File: src/rtl/serial_subtractor.sv
// Bit-serial subtractor: DIFF = A - B - Bin, one bit per clock, LSB first.
// Optional signed-overflow output OVF is built only when SERIAL_SUB_OVF_EN is defined.
module serial_subtractor #(
  parameter int WIDTH = 8
) (
  input  logic             clk,
  input  logic             rst_n,
  input  logic             start,
  input  logic [WIDTH-1:0] A,
  input  logic [WIDTH-1:0] B,
  input  logic             Bin,
  output logic             busy,
  output logic             done,
  output logic [WIDTH-1:0] DIFF,
  output logic             BORROW
`ifdef SERIAL_SUB_OVF_EN
  ,
  output logic             OVF
`endif
);

  localparam int CW = $clog2(WIDTH) + 1;
  localparam logic [CW-1:0] LAST_CNT = CW'(WIDTH - 1);

  typedef enum logic [1:0] {IDLE, SHIFT, DONE} state_t;

  state_t           state_q, state_d;
  logic [WIDTH-1:0] a_sr_q, b_sr_q, res_sr_q, diff_q;
  logic [CW-1:0]    cnt_q;
  logic             br_q, borrow_q;
  logic             accept, last;
  logic             a0, b0, d_bit, br_out;
  logic [WIDTH-1:0] res_next;

  // Full-subtractor cell on the current LSBs plus the registered borrow.
  assign a0       = a_sr_q[0];
  assign b0       = b_sr_q[0];
  assign d_bit    = a0 ^ b0 ^ br_q;
  assign br_out   = (~a0 & b0) | (~(a0 ^ b0) & br_q);
  assign res_next = WIDTH'({d_bit, res_sr_q} >> 1);
  assign last     = (state_q == SHIFT) && (cnt_q == LAST_CNT);

  always_comb begin
    state_d = state_q;
    accept  = 1'b0;
    case (state_q)
      IDLE: begin
        if (start) begin
          state_d = SHIFT;
          accept  = 1'b1;
        end
      end
      SHIFT: begin
        if (last) state_d = DONE;
      end
      DONE: begin
        if (start) begin
          state_d = SHIFT;
          accept  = 1'b1;
        end else begin
          state_d = IDLE;
        end
      end
      default: state_d = IDLE;
    endcase
  end

  always_ff @(posedge clk or negedge rst_n) begin
    if (!rst_n) begin
      state_q  <= IDLE;
      a_sr_q   <= '0;
      b_sr_q   <= '0;
      res_sr_q <= '0;
      br_q     <= 1'b0;
      cnt_q    <= '0;
      diff_q   <= '0;
      borrow_q <= 1'b0;
    end else begin
      state_q <= state_d;
      if (accept) begin
        a_sr_q   <= A;
        b_sr_q   <= B;
        br_q     <= Bin;
        cnt_q    <= '0;
        res_sr_q <= '0;
      end else if (state_q == SHIFT) begin
        a_sr_q   <= a_sr_q >> 1;
        b_sr_q   <= b_sr_q >> 1;
        br_q     <= br_out;
        res_sr_q <= res_next;
        cnt_q    <= cnt_q + CW'(1);
        if (last) begin
          diff_q   <= res_next;
          borrow_q <= br_out;
        end
      end
    end
  end

`ifdef SERIAL_SUB_OVF_EN
  logic ovf_q;
  // The last bits processed are the operand sign bits and the result sign bit.
  always_ff @(posedge clk or negedge rst_n) begin
    if (!rst_n) begin
      ovf_q <= 1'b0;
    end else if (last) begin
      ovf_q <= (a0 ^ b0) & (a0 ^ d_bit);
    end
  end
  assign OVF = ovf_q;
`endif

  assign busy   = (state_q == SHIFT);
  assign done   = (state_q == DONE);
  assign DIFF   = diff_q;
  assign BORROW = borrow_q;

endmodule

File: config.mk
export PLATFORM = ihp-sg13g2
export DESIGN_NAME = serial_subtractor
export DESIGN_NICKNAME = d
export VERILOG_FILES = /design/src/rtl/serial_subtractor.sv
export SDC_FILE = /design/constraint.sdc
export NUM_CORES = 1
export LEC_CHECK = 0
export BUFFER_PORTS_ARGS = -buffer_cell sg13g2_buf_2
export CORE_MARGIN = 20
export CORE_UTILIZATION = 50
export CTS_BUF_LIST = sg13g2_buf_8
export DETAILED_ROUTE_END_ITERATION = 6
export GPL_TIMING_DRIVEN = 0
export PLACE_DENSITY = 0.82
export SYNTH_ARGS = -nofsm -noshare
export SYNTH_HDL_FRONTEND = slang
export SYNTH_SLANG_ARGS = --single-unit
File: constraint.sdc
create_clock -name clk -period 0.95 [get_ports clk]
set_input_delay 0.1425 -clock clk [delete_from_list [all_inputs] [get_ports clk]]
set_output_delay 0.1425 -clock clk [all_outputs]
set_load 0.02 [all_outputs]
==> results of run 1 <==
## metal layers
| metal | global-route usage (%) | routed length (µm) | up-vias |
|---|---|---|---|
| Metal4 | 0.173 | 225 | 0 |
| Metal5 | 0 | 0 | - |
| Metal3 | 8.15 | 2230 | 42 |
| Metal2 | 17.3 | 3640 | 630 |
| Metal1 | - | - | 662 |
## where the power goes
part / internal [W] / switching [W] / total [W]
clock: 0.000697 / 0.000414 / 0.00111
combinational: 0.00119 / 0.00101 / 0.00219
sequential: 0.00324 / 0.000326 / 0.00357
## cell usage in the layout (no fill, tap or decap)
cell type and count:
nand3_1 3, mux2_1 9, nand2b_1 2, nand4_1 1, buf_2 38, buf_1 20, nand2_2 15, inv_1 10
nor2b_1 1, dfrbpq_2 1, nor2_2 2, nor2_1 4, buf_8 16, xnor2_1 3, nand2_1 18, dfrbpq_1 38
a21oi_1 1, nor2b_2 2, a22oi_1 24, buf_16 4, xor2_1 2, o21ai_1 1
## critical path, stage by stage, from the launching register on
cell,delay [ns]
dfrbpq_2,0.18
nor2b_2,0.08
buf_2,0.08
buf_8,0.08
nor2_2,0.11
buf_2,0.14
buf_8,0.09
a22oi_1,0.08
inv_1,0.05
## per-stage QoR
stage          setup WS [ns]  setup TNS, ns  util [%]  hold WS (ns)  area [µm²]
2_1_floorplan         0.0257              0         -         0.240        2930
4_1_cts              -0.0409         -0.273      69.2         0.156        3790
6_report             -0.0657          -1.07      72.4         0.161        3970
5_1_grt               -0.109          -2.61      72.4         0.157        3970
3_5_place_dp          -0.348          -9.52      60.5         0.280        3310
3_3_place_gp         -0.0476         -0.374      58.5         0.277        3210
## sequential cells by signal (all words and copies together), names as in the netlist
name,count
BORROW,1
DIFF,8
a_sr_q,8
b_sr_q,8
br_q,1
cnt_q,4
res_sr_q,7
state_q,2
## layout make-up
type,instances,area share [%]
clock inverter,1,0.137
multi-input combinational,88,24.0
inverter,9,1.24
buffer,8,2.97
clock buffer,9,5.35
timing repair buffer,61,18.1
sequential,39,48.2
## final timing paths
path | start | slack [ns] | endpoint
worst max-delay path | state_q[0]$_DFFE_PN0P_ | -0.07 | res_sr_q[3]$_DFFE_PN0P_
worst min-delay path | A[2] | 0.16 | a_sr_q[2]$_DFFE_PN0P_
worst max register to register | state_q[0]$_DFFE_PN0P_ | -0.07 | res_sr_q[3]$_DFFE_PN0P_
worst min register to register | b_sr_q[3]$_DFFE_PN0P_ | 0.30 | b_sr_q[3]$_DFFE_PN0P_
max in group asynchronous | rst_n | 0.08 | a_sr_q[5]$_DFFE_PN0P_
min in group asynchronous | rst_n | 0.28 | cnt_q[2]$_DFFE_PN0P_
## cells by family (layout without fill, tap and decap cells)
kind of cell / Yosys count / after routing / synth area share (%)
xor gates and xnor gates: 5 / 5 / 2.47
muxes: 9 / 9 / 5.57
buffers and inverters: 17 / 88 / 4.45
AOI/OAI and AO/OA: 26 / 26 / 9.50
DFF: 39 / 39 / 65.1
and+or+nand+nor: 48 / 48 / 12.9
## repair_timing
| action | 4_1_cts | 5_1_grt |
|---|---|---|
| hold buffers | 0 | 0 |
| endpoints found under the setup margin | 36 | 34 |
| cloned | 0 | 0 |
| pin swaps | 3 | 7 |
| setup buffers | 10 | 7 |
| gates resized for setup | 22 | 27 |
==> out/results.txt, run 1 <==
Clock Sinks -> 39
IO Port Bufs -> 30
synth-to-layout area growth -> 35.2%
post-synth top area share -> 65.1%
Reg area -> 1910 µm²
Synth area leaders -> dfrbpq_1 65%, a22oi_1 8.9%, nand2_1 8.2%, mux2_1 5.6%, inv_1 1.7%
LEAKAGE -> 136 nW
R2R depth -> 8
root buffer cell -> buf_8
Detail Placement HPWL -> 4190 µm
final net count -> 236
area of the core -> 5480 µm²
syn avg cell area -> 20.4 µm²
Diodes inserted -> 0
pin count of the biggest net entering global routing -> 9
critical path capture point type -> register
num ports -> 31
Peak VDD IR -> 0.00820 V
vias in the first global route -> 1,361
final hold violations -> 0
PwrDens -> 1730 nW/µm²
share of cells above drive strength 1 -> 36.3%
CTS tree -> done
Relative slew margins -> 89.9%
Period Utilization, post-route -> 107%
row cnt -> 19
CTS Buf Count -> 9
Setup-failing EPs final -> 30
Syn Inst Count -> 144
Final Wtd Congestion -> 0.487
Worst Hold Class -> in -> reg
Avg Vias per Cell -> 6.20
Die ar. -> 13,600 µm²
drt wl/cell -> 28.4 µm
final wirelength -> 6100 µm
Worst Skew -> 0.00237 ns
Starting DRT DRC Count -> 114
multi-input logic area -> 951 µm²
DR pass1 iterations -> 4
max-fanout violation count -> 0
most common cell in the synthesized netlist -> dfrbpq_1
Post-synth top cells -> 39 x dfrbpq_1, 33 x nand2_1, 24 x a22oi_1
gr usage total -> 6.09%
Pwr Total -> 0.00687 W
cell taking the most area after synthesis -> dfrbpq_1
CTS max path bufs -> 2
CP arrival -> 1.07 ns
Die Y-Extent -> 117 µm
DRC -> 0
maximum capacitance violations -> 0
status -> finished, violations left
CP Max Fanout -> 8
worst slew pin tran -> 0.254 ns
Post-Layout Cell Count -> 215
fin crit period -> 1.02 ns
total congestion overflow -> 0
Filler cells -> 210
YS warnings -> 1
post-synth cell types -> 19
max-slew violations -> 0
# Taps -> 0
Crit Path Category -> reg -> reg
most common flop cell mapped by yosys -> dfrbpq_1
Mapped Nets -> 164
Startpoint Class -> register
Seq cells post-synth -> 39
Initial Utilization -> 53.5%
Hold Path Depth -> 3
worst skew pair latency -> 0.17 ns
clk slew on worst S/H paths -> 0.03 ns
mapped cell area -> 2930 µm²
Die W -> 117 µm
placed insts -> 189
Routed Antenna Nets -> 0
RSZ-0062 raised after global routing -> yes
initial antenna violation count -> 0
first-pass GRT wire length -> 9150 µm
Crit path required time -> 1.00 ns
Seq/Total Area, Yosys -> 65.1%
Setup WS post-layout -> -0.0657 ns
failing checks -> setup timing
H-tree depth -> 3
f_max -> 985 MHz
detailed-route via count -> 1,334
Power figures use the tool's default switching activity.
==> inputs of run 2 (changes only) <==
--- a/config.mk
+++ b/config.mk
@@ -7,11 +7,11 @@
 export LEC_CHECK = 0
 export BUFFER_PORTS_ARGS = -buffer_cell sg13g2_buf_2
 export CORE_MARGIN = 20
-export CORE_UTILIZATION = 50
+export CORE_UTILIZATION = 45
 export CTS_BUF_LIST = sg13g2_buf_8
 export DETAILED_ROUTE_END_ITERATION = 6
 export GPL_TIMING_DRIVEN = 0
-export PLACE_DENSITY = 0.82
+export PLACE_DENSITY = 0.75
 export SYNTH_ARGS = -nofsm -noshare
 export SYNTH_HDL_FRONTEND = slang
 export SYNTH_SLANG_ARGS = --single-unit
==> run 2 against run 1 <==
Net effect:
- the flow still finishes with violations (setup timing)
- critical path type unchanged
- global-route usage shrank 0.52 points
- non-clock buffer count shrank 2
- sequential share of layout area shrank 0.57 points
==> out/results.txt, run 2 (synthesis gave the netlist of run 1 again) <==
Sequential Power Share -> 51.4% (was 51.9%)
combinational power share -> 32.6% (was 31.9%)
H-tree depth -> 3 (unchanged)
worst slew pin tran -> 0.242 ns (was 0.254 ns)
Filler cells -> 267 (was 210)
multi-input logic area -> 976 µm² (was 951 µm²)
clk slew on worst S/H paths -> 0.03 ns (about the same)
Worst Hold Class -> in -> async (was in -> reg)
final hold violations -> 0 (unchanged)
PwrDens -> 1730 nW/µm² (about the same)
Initial Utilization -> 48.4% (was 53.5%)
Final Cell Area -> 4010 µm² (was 3970 µm²)
critical path capture point type -> register (unchanged)
final net count -> 234 (was 236)
max-slew violations -> 0 (unchanged)
worst skew pair latency -> 0.17 ns (about the same)
num ports -> 31 (unchanged)
Routed Antenna Nets -> 0 (unchanged)
Die W -> 121 µm (was 117 µm)
Layout Utilization -> 66.2% (was 72.4%)
synth-to-layout area growth -> 36.8% (was 35.2%)
detailed-route via count -> 1,320 (was 1,334)
Startpoint Class -> register (unchanged)
initial antenna violation count -> 0 (unchanged)
DR pass1 iterations -> 4 (unchanged)
Period Utilization, post-route -> 106% (was 107%)
Die ar. -> 14,600 µm² (was 13,600 µm²)
Worst path slowest cell -> dfrbpq_2 (unchanged)
final wirelength -> 5760 µm (was 6100 µm)
reg2reg setup slack -> -0.06 ns (was -0.07 ns)
Post-Layout Cell Count -> 213 (was 215)
DRC -> 0 (unchanged)
# Taps -> 0 (unchanged)
most used cell, CP -> buf_2
CP arrival -> 1.06 ns (was 1.07 ns)
Min Hold Slack -> 0.158 ns (was 0.161 ns)
placed insts -> 188 (was 189)
area of the core -> 6060 µm² (was 5480 µm²)
commonest non-fill, non-tap cells in the layout -> 38 x dfrbpq_1, 37 x buf_2, 24 x a22oi_1 (was 38 x dfrbpq_1, 38 x buf_2, 24 x a22oi_1)
Setup-failing EPs final -> 18 (was 30)
vias in the first global route -> 1,321 (was 1,361)
first-pass GRT wire length -> 8670 µm (was 9150 µm)
fin crit period -> 1.01 ns (was 1.02 ns)
pin count of the biggest net entering global routing -> 9 (unchanged)
failing checks -> setup timing (unchanged)
CTS Buf Count -> 9 (unchanged)
Placed Instance Area -> 3310 µm² (about the same)
most common cell after layout, fill and taps aside -> dfrbpq_1
CTS max path bufs -> 2 (unchanged)
drt wl/cell -> 27.0 µm (was 28.4 µm)
net switching power -> 0.00172 W (was 0.00175 W)
Crit path required time -> 1.00 ns (about the same)
LEAKAGE -> 167 nW (was 136 nW)
Crit Path Category -> reg -> reg (unchanged)
Die Y-Extent -> 121 µm (was 117 µm)
Avg Vias per Cell -> 6.20 (about the same)
maximum capacitance violations -> 0 (unchanged)
Clk pwr share -> 16.0% (was 16.2%)
Clock Sinks -> 39 (unchanged)
Setup WS post-layout -> -0.0576 ns (was -0.0657 ns)
Sw Ratio -> 24.9% (was 25.4%)
Starting DRT DRC Count -> 77 (was 114)
slowest stage delay, CP -> 0.18 ns (about the same)
status -> finished, violations left (unchanged)
Detail Placement HPWL -> 3980 µm (was 4190 µm)
root buffer cell -> buf_8 (unchanged)
RSZ-0062 raised after global routing -> yes (unchanged)
Reg area -> 1910 µm² (unchanged)
hold-fix buffer count after cts -> 0 (unchanged)
Int Power -> 0.00520 W (was 0.00512 W)
gr usage total -> 5.57% (was 6.09%)
total congestion overflow -> 0 (unchanged)
Worst Skew -> 0.00217 ns (was 0.00237 ns)
Pwr Total -> 0.00693 W (was 0.00687 W)
Relative slew margins -> 90.4% (was 89.9%)
Peak VDD IR -> 0.00795 V (was 0.00820 V)
crit path cell chain -> nor2b_2, nand4_1, buf_2, nor2_2, buf_8, buf_2, mux2_1 (was nor2b_2, buf_2, buf_8, nor2_2, buf_2, buf_8, a22oi_1, inv_1)
CTS tree -> done (unchanged)
Final Wtd Congestion -> 0.490 (was 0.487)
share of cells above drive strength 1 -> 39.9% (was 36.3%)
row cnt -> 20 (was 19)
Diodes inserted -> 0 (unchanged)
IO Port Bufs -> 30 (unchanged)
max-fanout violation count -> 0 (unchanged)
f_max -> 992 MHz (was 985 MHz)
CP Max Fanout -> 2 (was 8)
## run 2: cell type report
type	count	share of cell area, %
plain buffers	8	3.30
clock buffers	9	5.29
clock inverters	1	0.136
inverters	9	1.22
multi-input cells	88	24.3
flip-flops and latches	39	47.6
repair buffers	59	18.1
## run 2: path summary, 6_finish.rpt
| path | depth (start not counted) | to | start |
|---|---|---|---|
| worst max-delay path | 7 | DIFF[1]$_DFFE_PN0P_ | state_q[0]$_DFFE_PN0P_ |
| worst min-delay path | 1 | cnt_q[2]$_DFFE_PN0P_ | rst_n |
| worst max register to register | 7 | DIFF[1]$_DFFE_PN0P_ | state_q[0]$_DFFE_PN0P_ |
| worst min register to register | 2 | a_sr_q[4]$_DFFE_PN0P_ | a_sr_q[4]$_DFFE_PN0P_ |
| max in group asynchronous | 3 | a_sr_q[7]$_DFFE_PN0P_ | rst_n |
| min in group clk | 3 | state_q[0]$_DFFE_PN0P_ | start |
## run 2: power by group through the flow
stage / clock network [W] / logic, W / registers [W]
after global routing: 0.00118 / 0.00243 / 0.00361
after CTS: 0.00112 / 0.00184 / 0.00353
after global placement: 0 / 0.00131 / 0.00350
after detailed placement: 0 / 0.00143 / 0.00354
after floorplan: 0 / 0.000876 / 0.00356
final: 0.00111 / 0.00226 / 0.00356
## run 2: repair_timing
| item | CTS | global route |
|---|---|---|
| setup endpoints to repair | 35 | 36 |
| gates resized for setup | 23 | 35 |
| setup buffers | 7 | 9 |
| pin swaps | 3 | 10 |
## run 2: critical path, delay by kind of cell, from the launching register on
kind,cells,cell delay (ns)
multiplexers,1,0.15
AND/OR/NAND/NOR,3,0.28
buffers and inverters,3,0.28
flip-flops,1,0.18
## run 2: per-stage QoR
stage	TNS [ns]	setup slack [ns]
2_1_floorplan	0	0.0257
3_3_place_gp	-0.472	-0.0481
3_5_place_dp	-8.16	-0.339
4_1_cts	-0.550	-0.0741
5_1_grt	-1.80	-0.121
6_report	-0.592	-0.0576
## run 2: metal layers
layer	GRT usage [%]	wire length, µm
Metal5	0	0
Metal4	0	196
Metal3	7.41	2090
Metal2	16.0	3470
==> inputs of run 3 (changes only) <==
--- a/config.mk
+++ b/config.mk
@@ -6,12 +6,13 @@
 export NUM_CORES = 1
 export LEC_CHECK = 0
 export BUFFER_PORTS_ARGS = -buffer_cell sg13g2_buf_2
-export CORE_MARGIN = 20
-export CORE_UTILIZATION = 45
+export CORE_MARGIN = 17
+export CORE_UTILIZATION = 50
 export CTS_BUF_LIST = sg13g2_buf_8
 export DETAILED_ROUTE_END_ITERATION = 6
 export GPL_TIMING_DRIVEN = 0
-export PLACE_DENSITY = 0.75
+export PLACE_DENSITY = 0.82
+export SETUP_SLACK_MARGIN = 0.05
 export SYNTH_ARGS = -nofsm -noshare
 export SYNTH_HDL_FRONTEND = slang
 export SYNTH_SLANG_ARGS = --single-unit
==> run 3 against run 2 <==
Net effect:
- the flow still finishes with violations (setup timing)
- largest power group unchanged
- fmax decreased by 0.72%
- global-route usage rose by 1.5 points
- die area down 16%
- sequential cell count unchanged
- setup slack got worse by 0.0074 ns
- critical path type unchanged
- core utilization up 7.8 points
- clock skew is essentially flat
==> out/results.txt, run 3 (synthesis gave the netlist of run 1 again) <==
H-tree depth -> 3 (unchanged)
Startpoint Class -> register (unchanged)
Die W -> 111 µm (was 121 µm)
max-fanout violation count -> 0 (unchanged)
root buffer cell -> buf_8 (unchanged)
Diodes inserted -> 0 (unchanged)
area of the core -> 5480 µm² (was 6060 µm²)
maximum capacitance violations -> 0 (unchanged)
setup TNS -> -0.583 ns (was -0.592 ns)
f_max -> 985 MHz (was 992 MHz)
final net count -> 239 (was 234)
CTS Buf Count -> 9 (unchanged)
Pwr Total -> 0.00699 W (was 0.00693 W)
gr usage total -> 7.11% (was 5.57%)
Final Cell Area -> 4060 µm² (was 4010 µm²)
CTS max path bufs -> 2 (unchanged)
Layout Utilization -> 74.0% (was 66.2%)
Metal3 wire len -> 2460 µm (was 2090 µm)
RSZ-0062 raised after global routing -> yes (unchanged)
Initial Utilization -> 53.5% (was 48.4%)
Period Utilization, post-route -> 107% (was 106%)
Setup WS post-layout -> -0.0650 ns (was -0.0576 ns)
CP Max Fanout -> 8 (was 2)
most common cell after layout, fill and taps aside -> buf_2 (was dfrbpq_1)
drt wl/cell -> 26.9 µm (was 27.0 µm)
PwrDens -> 1720 nW/µm² (was 1730 nW/µm²)
Detail Placement HPWL -> 3790 µm (was 3980 µm)
commonest non-fill, non-tap cells in the layout -> 43 x buf_2, 38 x dfrbpq_1, 24 x a22oi_1 (was 38 x dfrbpq_1, 37 x buf_2, 24 x a22oi_1)
DRC -> 0 (unchanged)
failing checks -> setup timing (unchanged)
Metal2 wire length -> 3320 µm (was 3470 µm)
fin crit period -> 1.01 ns (about the same)
Filler cells -> 236 (was 267)
first-pass GRT wire length -> 9350 µm (was 8670 µm)
Die ar. -> 12,200 µm² (was 14,600 µm²)
IO Port Bufs -> 30 (unchanged)
pin count of the biggest net entering global routing -> 9 (unchanged)
R2R depth -> 6 (was 7)
Crit path required time -> 1.00 ns (about the same)
hold-fix buffer count after cts -> 0 (unchanged)
max-slew violations -> 0 (unchanged)
Worst Skew -> 0.00207 ns (was 0.00217 ns)
Hold Path Depth -> 3
num ports -> 31 (unchanged)
Routed Antenna Nets -> 0 (unchanged)
Relative slew margins -> 90.6% (was 90.4%)
critical path capture point type -> register (unchanged)
LEAKAGE -> 126 nW (was 167 nW)
total congestion overflow -> 0 (unchanged)
worst slew pin tran -> 0.235 ns (was 0.242 ns)
Die Y-Extent -> 111 µm (was 121 µm)
final hold violations -> 0 (unchanged)
Worst Hold Class -> in -> reg (was in -> async)
Final Wtd Congestion -> 0.488 (was 0.490)
Crit Path Category -> reg -> reg (unchanged)
synth-to-layout area growth -> 38.2% (was 36.8%)
Clock Sinks -> 39 (unchanged)
Setup-failing EPs final -> 13 (was 18)
CP arrival -> 1.07 ns (was 1.06 ns)
# Taps -> 0 (unchanged)
status -> finished, violations left (unchanged)
DR pass1 iterations -> 4 (unchanged)
worst skew pair latency -> 0.17 ns (about the same)
CTS tree -> done (unchanged)
final wirelength -> 5870 µm (was 5760 µm)
Placed Instance Area -> 3310 µm² (unchanged)
initial antenna violation count -> 0 (unchanged)
share of cells above drive strength 1 -> 41.7% (was 39.9%)
Peak VDD IR -> 0.0146 V (was 0.00795 V)
detailed-route via count -> 1,302 (was 1,320)
routed wl Metal4 -> 99 µm (was 196 µm)
Avg Vias per Cell -> 5.97 (was 6.20)
vias in the first global route -> 1,387 (was 1,321)
clk slew on worst S/H paths -> 0.03 ns (about the same)
row cnt -> 19 (was 20)
Starting DRT DRC Count -> 122 (was 77)
==> run 3: changes by cell type in the layout (fill, tap and decap cells not counted), sizes merged <==
| cell | before | now |
|---|---|---|
| buf | 76 | 81 |
==> run 3: power by group <==
part           total, W  switching, W  internal (W)
Clock           0.00112      0.000420      0.000697
Sequential      0.00357      0.000327       0.00324
Combinational   0.00231       0.00100       0.00131
Total           0.00699       0.00175       0.00524
==> run 3: critical path, stage by stage (launching register included) <==
cell	delay, ns
dfrbpq_1	0.24
nand4_1	0.13
buf_2	0.11
nor2_2	0.09
buf_8	0.10
buf_16	0.07
mux2_1	0.15
==> run 3: final cells by class <==
type / count / area [µm²] / share of cell area, %
buffer: 8 / 122 / 3.00
clock buffer: 9 / 212 / 5.23
clock inverter: 1 / 5.44 / 0.134
inverter: 9 / 49.0 / 1.21
multi-input combinational: 88 / 969 / 23.9
sequential: 39 / 1910 / 47.2
timing repair buffer: 64 / 786 / 19.4
==> run 3: final timing paths <==
kind | from | to | slack, ns
max in group asynchronous | rst_n | BORROW$_DFFE_PN0P_ | 0.13
worst max register to register | cnt_q[0]$_DFFE_PN0P_ | DIFF[5]$_DFFE_PN0P_ | -0.06
worst max-delay path | cnt_q[0]$_DFFE_PN0P_ | DIFF[5]$_DFFE_PN0P_ | -0.06
worst min register to register | b_sr_q[3]$_DFFE_PN0P_ | b_sr_q[3]$_DFFE_PN0P_ | 0.29
worst min-delay path | B[3] | b_sr_q[3]$_DFFE_PN0P_ | 0.16
min in group asynchronous | rst_n | cnt_q[1]$_DFFE_PN0P_ | 0.28
==> run 3: stage by stage <==
step                cells  setup slack, ns  hold slack (ns)
floorplan             144           0.0458            0.240
global route          218           -0.121            0.162
CTS                   213          -0.0360            0.151
detailed placement    188           -0.320            0.282
finish                218          -0.0650            0.160
global placement      174          -0.0266            0.277
==> run 3: routing by layer <==
metal / vias to the layer above / track usage, % / share of wire, %
Metal4: 0 / 0 / 1.7
Metal1: 678 / - / -
Metal2: 601 / 19.6 / 57
Metal5: - / 0 / 0
Metal3: 23 / 10.1 / 42
==> run 3: repair_timing <==
| item | CTS | global route |
|---|---|---|
| pin swaps | 17 | 5 |
| setup endpoints to repair | 37 | 45 |
| gates resized for setup | 50 | 15 |
| setup buffers | 19 | 9 |
